**src/rtl/mem_port_arbiter.sv**
```systemverilog
// Shares one memory bus among NumPorts requesters, one atomic transaction at a time.
// Define MEM_ARB_RR_EN for round-robin arbitration; otherwise lowest index wins.
module mem_port_arbiter #(
   parameter int NumPorts     = 2,
   parameter int AddrBusWidth = 32,
   parameter int DataWidth    = 32
) (
   input  logic                                   i_clk,
   input  logic                                   i_rst,
   input  logic [NumPorts-1:0][AddrBusWidth-1:0]  i_port_addr,
   input  logic [NumPorts-1:0][DataWidth-1:0]     i_port_w_data,
   input  logic [NumPorts-1:0]                    i_port_re,
   input  logic [NumPorts-1:0]                    i_port_we,
   output logic [NumPorts-1:0]                    o_port_ready,
   output logic [NumPorts-1:0][DataWidth-1:0]     o_port_r_data,
   output logic [NumPorts-1:0]                    o_port_r_data_valid,
   output logic [AddrBusWidth-1:0]                o_mem_addr,
   output logic [DataWidth-1:0]                   o_mem_w_data,
   output logic                                   o_mem_re,
   output logic                                   o_mem_we,
   input  logic                                   i_mem_ready,
   input  logic [DataWidth-1:0]                   i_mem_r_data,
   input  logic                                   i_mem_r_data_valid
);
   localparam int GW = (NumPorts > 1) ? $clog2(NumPorts) : 1;

   typedef enum logic [1:0] {IDLE, ISSUE, WAIT, RESP} state_t;

   state_t                  r_state, w_next;
   logic [GW-1:0]           r_gnt, w_gnt;
   logic                    r_op;
   logic [AddrBusWidth-1:0] r_addr;
   logic [DataWidth-1:0]    r_wdata, r_rdata;
   logic [NumPorts-1:0]     w_pend;
   logic                    w_any, w_accept, w_cap;

   assign w_pend   = i_port_re | i_port_we;
   assign w_any    = |w_pend;
   assign w_accept = (r_state == IDLE) && w_any;
   assign w_cap    = ((r_state == ISSUE) || (r_state == WAIT)) && !r_op && i_mem_r_data_valid;

`ifdef MEM_ARB_RR_EN
   logic [GW-1:0] r_last;

   // Scan from farthest to nearest so the port right after r_last wins.
   always_comb begin
      int idx;
      idx   = 0;
      w_gnt = '0;
      for (int k = NumPorts; k >= 1; k--) begin
         idx = (int'(r_last) + k) % NumPorts;
         if (w_pend[idx]) w_gnt = GW'(idx);
      end
   end

   always_ff @(posedge i_clk or posedge i_rst) begin
      if (i_rst)         r_last <= GW'(NumPorts - 1);
      else if (w_accept) r_last <= w_gnt;
   end
`else
   always_comb begin
      w_gnt = '0;
      for (int i = NumPorts - 1; i >= 0; i--) begin
         if (w_pend[i]) w_gnt = GW'(i);
      end
   end
`endif

   always_comb begin
      w_next = r_state;
      case (r_state)
         IDLE:  if (w_any) w_next = ISSUE;
         ISSUE: if (i_mem_ready) w_next = (r_op || i_mem_r_data_valid) ? RESP : WAIT;
         WAIT:  if (i_mem_r_data_valid) w_next = RESP;
         RESP:  w_next = IDLE;
         default: w_next = IDLE;
      endcase
   end

   always_ff @(posedge i_clk or posedge i_rst) begin
      if (i_rst) begin
         r_state <= IDLE;
         r_gnt   <= '0;
         r_op    <= 1'b0;
         r_addr  <= '0;
         r_wdata <= '0;
         r_rdata <= '0;
      end else begin
         r_state <= w_next;
         // A write wins when re and we are both high.
         if (w_accept) begin
            r_gnt   <= w_gnt;
            r_addr  <= i_port_addr[w_gnt];
            r_wdata <= i_port_w_data[w_gnt];
            r_op    <= i_port_we[w_gnt];
         end
         if (w_cap) r_rdata <= i_mem_r_data;
      end
   end

   assign o_mem_addr    = r_addr;
   assign o_mem_w_data  = r_wdata;
   assign o_mem_we      = (r_state == ISSUE) && r_op;
   assign o_mem_re      = (r_state == ISSUE) && !r_op;
   assign o_port_r_data = {NumPorts{r_rdata}};

   always_comb begin
      o_port_ready        = '0;
      o_port_r_data_valid = '0;
      if (r_state == RESP) begin
         o_port_ready[r_gnt]        = 1'b1;
         o_port_r_data_valid[r_gnt] = !r_op;
      end
   end
endmodule

```
**config.mk**
```make
export PLATFORM = asap7
export DESIGN_NAME = mem_port_arbiter
export DESIGN_NICKNAME = d
export VERILOG_FILES = /design/src/rtl/mem_port_arbiter.sv
export SDC_FILE = /design/constraint.sdc
export NUM_CORES = 1
export LEC_CHECK = 0
export BUFFER_PORTS_ARGS = -buffer_cell BUFx4_ASAP7_75t_R
export CAP_MARGIN = 10
export CELL_PAD_IN_SITES_DETAIL_PLACEMENT = 1
export CELL_PAD_IN_SITES_GLOBAL_PLACEMENT = 1
export CORE_UTILIZATION = 37
export CORNER = TC
export CTS_CLUSTER_DIAMETER = 30
export DETAILED_ROUTE_END_ITERATION = 8
export PLACE_DENSITY_LB_ADDON = 0.25
export SYNTH_ARGS = -nofsm -noshare
export SYNTH_HDL_FRONTEND = slang
export SYNTH_SLANG_ARGS = --single-unit
```
**constraint.sdc**
```tcl
# times in ps, capacitances in fF
create_clock -name i_clk -period 870 [get_ports i_clk]
set_input_delay 87 -clock i_clk [delete_from_list [all_inputs] [get_ports i_clk]]
set_output_delay 87 -clock i_clk [all_outputs]
set_load 1 [all_outputs]
```
==> results of run 1 <==
power by group through the flow:
stage | Clock (W) | Sequential [W] | Combinational, W
after floorplan | 0 | 0.000265 | 0.000268
after global placement | 0 | 0.000269 | 0.000426
after detailed placement | 0 | 0.000270 | 0.000431
after CTS | 0.0000751 | 0.000266 | 0.000432
after global routing | 0.0000787 | 0.000268 | 0.000448
final | 0.0000740 | 0.000265 | 0.000428
area by class of cell:
| cell class | instances | area, µm² | share of cell area, % |
|---|---|---|---|
| flip-flops and latches | 100 | 37.9 | 37.1 |
| repair buffers | 304 | 31.0 | 30.3 |
| multi-input cells | 154 | 19.8 | 19.4 |
| inverters | 103 | 4.53 | 4.44 |
| tie cells | 100 | 4.37 | 4.28 |
| well taps | 98 | 2.86 | 2.80 |
| clock buffers | 11 | 1.20 | 1.17 |
| clock inverters | 4 | 0.408 | 0.400 |
layer usage:
layer,vias up,share of wire [%],track usage (%)
M1,2040,-,-
M2,3031,33,20.0
M3,478,44,18.3
M4,170,13,6.09
M5,0,11,6.53
M6,0,0,0
M7,-,0,0
Yosys cell counts:
library cell             number
BUFx2_ASAP7_75t_R            50
AOI21x1_ASAP7_75t_R           3
TIEHIx1_ASAP7_75t_R           1
OA21x2_ASAP7_75t_R           32
DFFASRHQNx1_ASAP7_75t_R     100
OA222x2_ASAP7_75t_R          64
AND2x2_ASAP7_75t_R            3
AO21x1_ASAP7_75t_R            2
OR3x1_ASAP7_75t_R            33
OAI21x1_ASAP7_75t_R           2
NOR2x1_ASAP7_75t_R            4
OA211x2_ASAP7_75t_R           1
XNOR2x2_ASAP7_75t_R           1
BUFx6f_ASAP7_75t_R            4
BUFx3_ASAP7_75t_R             5
AND3x1_ASAP7_75t_R            4
OR4x1_ASAP7_75t_R             3
NAND2x1_ASAP7_75t_R           2
INVx1_ASAP7_75t_R           103
BUFx4f_ASAP7_75t_R            4
registers in the layout (all words and copies together) (netlist names):
| register | count |
|---|---|
| r_op | 1 |
| o_mem_addr | 32 |
| r_gnt | 1 |
| r_rdata | 32 |
| r_state | 2 |
| o_mem_w_data | 32 |
cells by family after synthesis:
family	Yosys count	synth area share, %
compound gates	104	22.8
xor+xnor	1	0.238
buf+inv	166	14.3
flops	100	56.2
other cells	1	0.0649
simple gates	49	6.42
critical path, delay by kind of cell, from the launching register on:
kind | cells | cell delay [ps]
AOI/OAI and AO/OA | 1 | 58
DFF | 1 | 76
and+or+nand+nor | 2 | 266
placed cells by master (no fill, tap or decap), types with 4 or more instances in the layout:
master / instances
BUFx4_ASAP7_75t_R: 310
AND3x1_ASAP7_75t_R: 4
INVx1_ASAP7_75t_R: 102
OA222x2_ASAP7_75t_R: 64
OR3x1_ASAP7_75t_R: 33
OA21x2_ASAP7_75t_R: 32
DFFASRHQNx1_ASAP7_75t_R: 100
NOR2x1_ASAP7_75t_R: 4
TIEHIx1_ASAP7_75t_R: 100
per-stage QoR:
| step | util [%] | cells | total power [W] | instance area (µm²) |
|---|---|---|---|---|
| floorplan | - | 520 | 0.000533 | 71.7 |
| global placement | 56.5 | 859 | 0.000695 | 100 |
| detailed placement | 56.5 | 859 | 0.000702 | 100 |
| CTS | 57.4 | 874 | 0.000773 | 102 |
| global route | 57.4 | 874 | 0.000795 | 102 |
| finish | 57.4 | 874 | 0.000767 | 102 |
worst max path at each step:
stage / slack [ps] / end / from
2_1_floorplan: 518 / o_mem_addr[0]$_DFFE_PP0P_ / i_rst
3_5_place_dp: 418 / r_rdata[23]$_DFFE_PP0P_ / i_mem_r_data_valid
4_1_cts: 446 / r_rdata[29]$_DFFE_PP0P_ / r_op$_DFFE_PP0P_
5_1_grt: 428 / r_rdata[29]$_DFFE_PP0P_ / r_op$_DFFE_PP0P_
6_report: 448 / r_rdata[29]$_DFFE_PP0P_ / r_op$_DFFE_PP0P_
3_3_place_gp: 430 / r_rdata[0]$_DFFE_PP0P_ / i_mem_r_data_valid
==> out/results.md, run 1 <==
| Item | Value |
| --- | --- |
| Min-Delay Path Depth | 3 |
| Total routing usage reported by global routing | 10.2% |
| Pin count of the biggest net entering global routing | 67 |
| Number of buffers on the longest clock path | 2 |
| Final max-slew violation count | 0 |
| Critical-path cell list | NAND2x1 > NOR2x1 > OA21x2 |
| Proportion of power drawn by flip-flops and latches | 34.6% |
| Die outline area | 240 µm² |
| Vias in the first global route | 5719 |
| Number of setup buffers added after CTS | 0 |
| DRC violation count after routing | 0 |
| M3 Wirelength | 889 µm |
| Hold Slack | 47.7 ps |
| Max-slew headroom | 19.4% |
| Delay contributed by the slowest stage of the critical path | 157 ps |
| Mapped Area | 67.4 µm² |
| Required time reported for the critical path endpoint | 930 ps |
| Starting utilization of the core area | 37.9% |
| Peak supply drop | 0.00248 V |
| Vertical die dimension | 15.5 µm |
| Cell taking the most area after synthesis | DFFASRHQNx1_ASAP7_75t_R |
| M2 layer wirelength in the final routing | 661 µm |
| Status | complete, no violations |
| Number of cells upsized or downsized after cts | 0 |
| Post-CTS clock slew at the launch and capture registers of the worst setup and hold paths | 28 ps |
| Fraction of final layout cells with drive strength greater than 1 | 54.3% |
| Mean number of vias per cell | 6.54 |
| Critical Setup Path Class | register to register |
| Length in cells of the worst reg-to-reg path | 3 |
| Actual transition at the worst max-transition pin | 258 ps |
| Synthesized flop and latch total | 100 |
| Cell types with the largest area share after synthesis | DFFASRHQNx1_ASAP7_75t_R 56%, OA222x2_ASAP7_75t_R 17%, INVx1_ASAP7_75t_R 6.7%, BUFx2_ASAP7_75t_R 5.4%, OA21x2_ASAP7_75t_R 4.8% |
| Critical Path Fanout Max | 33 |
| Initial DRC Count | 148 |
| Origin of the worst min-delay path | i_port_we[0] |
| Share of power burned in the clock network | 9.7% |
| Portion of synthesized cell area occupied by the leading cell type | 56.2% |
| Residual overflow from global routing | 0 |
| Highest clock rate | 2370 MHz |
| Top-Level Pins | 302 |
| Hold Violations, Final | 0 |
| Wire length of the first global-routing pass | 3090 µm |
| Maximum capacitance violations | 0 |
| Unrepaired setup endpoints after global routing | false |
| Number of port buffers | 301 |
| Switching power summed over all nets | 0.000241 W |
| HPWL after detailed placement | 1630 µm |
| Clock buffers created by TritonCTS | 9 |
| Kind of start point of the critical path | register |
| Endpoint, Worst Hold | r_op$_DFFE_PP0P_ |
| Terminus of the critical flop-to-flop path | r_rdata[29]$_DFFE_PP0P_ |
| Worst clock skew | 3.45 ps |
| Number of hold buffers added after cts | 0 |
| Wirelength, routed | 2030 µm |
| Skew-Pair Late Insertion Delay | 64 ps |
| Endpoint type of the worst setup path | register |
| Pre-Repair DR Iteration Count | 3 |
| Number of instances in the synthesized netlist | 421 |
| Pre-CTS worst setup slack | 418 ps |
| Global placer's final weighted congestion | 0.564 |
| Pleak | 77.0 nW |
| CTS H-Tree Depth | 3 |
| CP max-delay cell | NOR2x1_ASAP7_75t_R |
| Type of the tightest min-delay check | input port to register |
| Final min period | 422 ps |
| Design internal power | 0.000526 W |
| Switch share | 31.4% |
| Portion of total power attributed to combinational logic | 55.8% |
| Net count reported at finish | 940 |
| Library cells used by synthesis | 20 |
| R2R setup slack | 448 ps |
| Setup total negative slack | 0 ps |
| Avg Inst Size Synth | 0.160 µm² |
| Final setup violation count | 0 |
| Period Utilization, post-route | 48.5% |
| Post-detailed-route wirelength per cell | 2.32 µm |
| Die span in x | 15.5 µm |
| Worst Slack Setup Final | 448 ps |
| N_diodes | 0 |
| Root Buffer | BUFx4_ASAP7_75t_R |
| Fillers | 1234 |
| Warning count from the yosys run | 1 |
| Area delta synth->final | 51.4% |
| Share of synthesized area occupied by flip-flops and latches | 56.2% |
| Number of cell rows | 49 |
| TritonCTS clock tree | built |
| M4 Wirelength | 266 µm |
| Arrival time of data at the critical path endpoint | 482 ps |
| Launch point of the worst reg-to-reg path | r_op$_DFFE_PP0P_ |
| Vias | 5719 |
| CTS sink cnt | 100 |
| Total power density per cell area | 7510 mW/mm² |
| Antenna viol nets, final | 0 |
| Core Area | 178 µm² |
Note: power is estimated with default switching activity, not from simulation.
==> run 2, diff against run 1 <==
Settings changed: CORE_UTILIZATION 37 to 35.
Clock period 870 ps to 430 ps, I/O delays scaled along.
==> out/results.md, run 2 (synthesis results as in run 1) <==
| Item | Value | Change |
| --- | --- | --- |
| Post-CTS clock slew at the launch and capture registers of the worst setup and hold paths | 29 ps | about the same |
| Mean number of vias per cell | 6.39 | -2.3% |
| Pleak | 81.1 nW | +5.4% |
| Vertical die dimension | 15.9 µm | +2.5% |
| TritonCTS clock tree | built |  |
| Wirelength, routed | 2090 µm | +2.9% |
| CTS sink cnt | 100 | unchanged |
| Critical Path Fanout Max | 65 | +97% |
| Die span in x | 15.9 µm | +2.5% |
| Pin count of the biggest net entering global routing | 70 | +4.5% |
| Endpoint type of the worst setup path | register |  |
| Residual overflow from global routing | 0 | unchanged |
| Hold Violations, Final | 0 | unchanged |
| Design internal power | 0.00109 W | +110% |
| Fillers | 1347 | +9.2% |
| Storage element area | 37.9 µm² | unchanged |
| Setup total negative slack | 0 ps | unchanged |
| Required time reported for the critical path endpoint | 479 ps | -450 ps |
| DRC violation count after routing | 0 | unchanged |
| Number of logic stages on the critical path including buffering | 5 | +2 |
| Antenna viol nets, final | 0 | unchanged |
| Final min period | 355 ps | -67.2 ps |
| Clock buffers created by TritonCTS | 9 | unchanged |
| Pre-CTS worst setup slack | 113 ps | -305 ps |
| Vias in the first global route | 5800 | +1.4% |
| Number of cell rows | 51 | +4.1% |
| Final max-slew violation count | 0 | unchanged |
| Proportion of power drawn by flip-flops and latches | 34.0% | -0.6 points |
| Post-detailed-route wirelength per cell | 2.26 µm | -3.0% |
| Root Buffer | BUFx4_ASAP7_75t_R |  |
| Type of the tightest min-delay check | input port to register |  |
| CTS H-Tree Depth | 3 | unchanged |
| N_diodes | 0 | unchanged |
| Arrival time of data at the critical path endpoint | 404 ps | -78 ps |
| Status | complete, no violations |  |
| Max-slew headroom | 29.2% | +9.8 points |
| Global placer's final weighted congestion | 0.564 | about the same |
| Peak supply drop | 0.00401 V | +62% |
| Worst setup path startpoint | r_state[1]$_DFFE_PP0P_ |  |
| Switching power summed over all nets | 0.000490 W | +100% |
| CP max-delay cell | DFFASRHQNx1_ASAP7_75t_R |  |
| Delay contributed by the slowest stage of the critical path | 95 ps | -61 ps |
| Critical-path cell list | NAND2x1 > OR4x1 > BUFx3 > OA222x2 > BUFx2 |  |
| Origin of the worst min-delay path | i_port_w_data[56] |  |
| Skew-Pair Late Insertion Delay | 65 ps | about the same |
| Period Utilization, post-route | 82.5% | +34 points |
| Switch share | 31.0% | -0.32 points |
| Highest clock rate | 2820 MHz | +19% |
| Critical Setup Path Class | register to register |  |
| Total routing usage reported by global routing | 9.91% | -0.28 points |
| Starting utilization of the core area | 35.4% | -2.5 points |
| Most frequent cells in the layout | 310 x BUFx4_ASAP7_75t_R, 102 x INVx1_ASAP7_75t_R, 100 x DFFASRHQNx1_ASAP7_75t_R, 100 x TIEHIx1_ASAP7_75t_R, 64 x OA222x2_ASAP7_75t_R |  |
| Number of buffers on the longest clock path | 2 | unchanged |
| Maximum capacitance violations | 0 | unchanged |
| HPWL after detailed placement | 1610 µm | -1.2% |
| Launch point of the worst reg-to-reg path | r_state[1]$_DFFE_PP0P_ |  |
| Unrepaired setup endpoints after global routing | false |  |
| Share of power burned in the clock network | 9.8% | about the same |
| Top-Level Pins | 302 | unchanged |
| Final setup violation count | 0 | unchanged |
| Pre-Repair DR Iteration Count | 4 | +1 |
| Worst clock skew | 4.02 ps | +0.565 ps |
| Total power density per cell area | 14900 mW/mm² | +98% |
| Worst Slack Setup Final | 75.2 ps | -373 ps |
| Number of setup buffers added after CTS | 0 | unchanged |
| Wire length of the first global-routing pass | 3100 µm | +0.13% |
| Initial DRC Count | 131 | -11% |
| Actual transition at the worst max-transition pin | 227 ps | -31.4 ps |
| Bufs and invs on worst path | 2 | +2 |
| Die outline area | 252 µm² | +5.0% |
| Vias | 5925 | +3.6% |
| Portion of total power attributed to combinational logic | 56.2% | +0.4 points |
| Area delta synth->final | 57.4% |  |
| Net count reported at finish | 989 | +5.2% |
| Area taken by multi-input logic gates | 19.8 µm² | unchanged |
| Length in cells of the worst reg-to-reg path | 5 | +2 |
| Kind of start point of the critical path | register |  |
| Most common library cell in the layout ignoring fill and taps | BUFx4_ASAP7_75t_R |  |
| Number of port buffers | 301 | unchanged |
| Fraction of final layout cells with drive strength greater than 1 | 57.0% | +2.7 points |
| Core Area | 190 µm² | +7.0% |
| Crit path max-delay family | flip-flops |  |
| Min-Delay Path Depth | 2 | -1 |
## run 2: changes by cell type in the layout (fill, tap and decap cells not counted), moves of 2 or more
cell,before,now
BUFx8_ASAP7_75t_R,0,3
BUFx6f_ASAP7_75t_R,0,3
INVx6_ASAP7_75t_R,2,0
BUFx2_ASAP7_75t_R,1,45
## run 2: what timing repair did
action                                 4_1_cts  5_1_grt
endpoints found under the hold margin        0       40
resized for setup                            0        0
hold buffers                                 0       45
## run 2: routing by layer
metal	track usage, %	part of all wire, %	wire length [µm]
M6	0	0	0
M7	0	0	0
M2	19.5	31	656
M4	6.38	14	298
M5	5.73	9.8	204
M3	17.9	45	932
## run 2: final timing paths
| kind | to | slack, ps |
|---|---|---|
| worst max-delay path | o_mem_w_data[19]$_DFFE_PP0P_ | 75 |
| worst min-delay path | o_mem_w_data[24]$_DFFE_PP0P_ | 5 |
| worst max register to register | o_mem_w_data[19]$_DFFE_PP0P_ | 75 |
| worst min register to register | r_gnt$_DFFE_PP0P_ | 63 |
| max in group asynchronous | r_state[0]$_DFFE_PP0P_ | 281 |
| min in group asynchronous | r_rdata[16]$_DFFE_PP0P_ | 27 |
## run 2: power by group through the flow
stage | clock network, W | registers [W] | logic, W
after floorplan | 0 | 0.000535 | 0.000543
after global placement | 0 | 0.000545 | 0.000867
after detailed placement | 0 | 0.000547 | 0.000879
after CTS | 0.000157 | 0.000537 | 0.000882
after global routing | 0.000165 | 0.000544 | 0.000931
final | 0.000155 | 0.000536 | 0.000888
## run 2: area by class of cell
class | instances | area share (%)
tie cells | 100 | 4.12
multi-input cells | 154 | 18.7
clock buffers | 12 | 1.36
clock inverters | 3 | 0.234
inverters | 103 | 4.27
well taps | 102 | 2.80
repair buffers | 353 | 32.8
flip-flops and latches | 100 | 35.7
## run 2: per-stage QoR
stage	hold WS, ps	total power, W	cells	utilization (%)	instance area [µm²]
final	5.44	0.00158	927	55.7	106
after global routing	-0.161	0.00164	927	55.7	106
after CTS	0.163	0.00158	882	54.0	103
after detailed placement	64.6	0.00143	867	53.1	101
after global placement	64.1	0.00141	867	53.1	101
after floorplan	47.4	0.00108	520	-	71.7
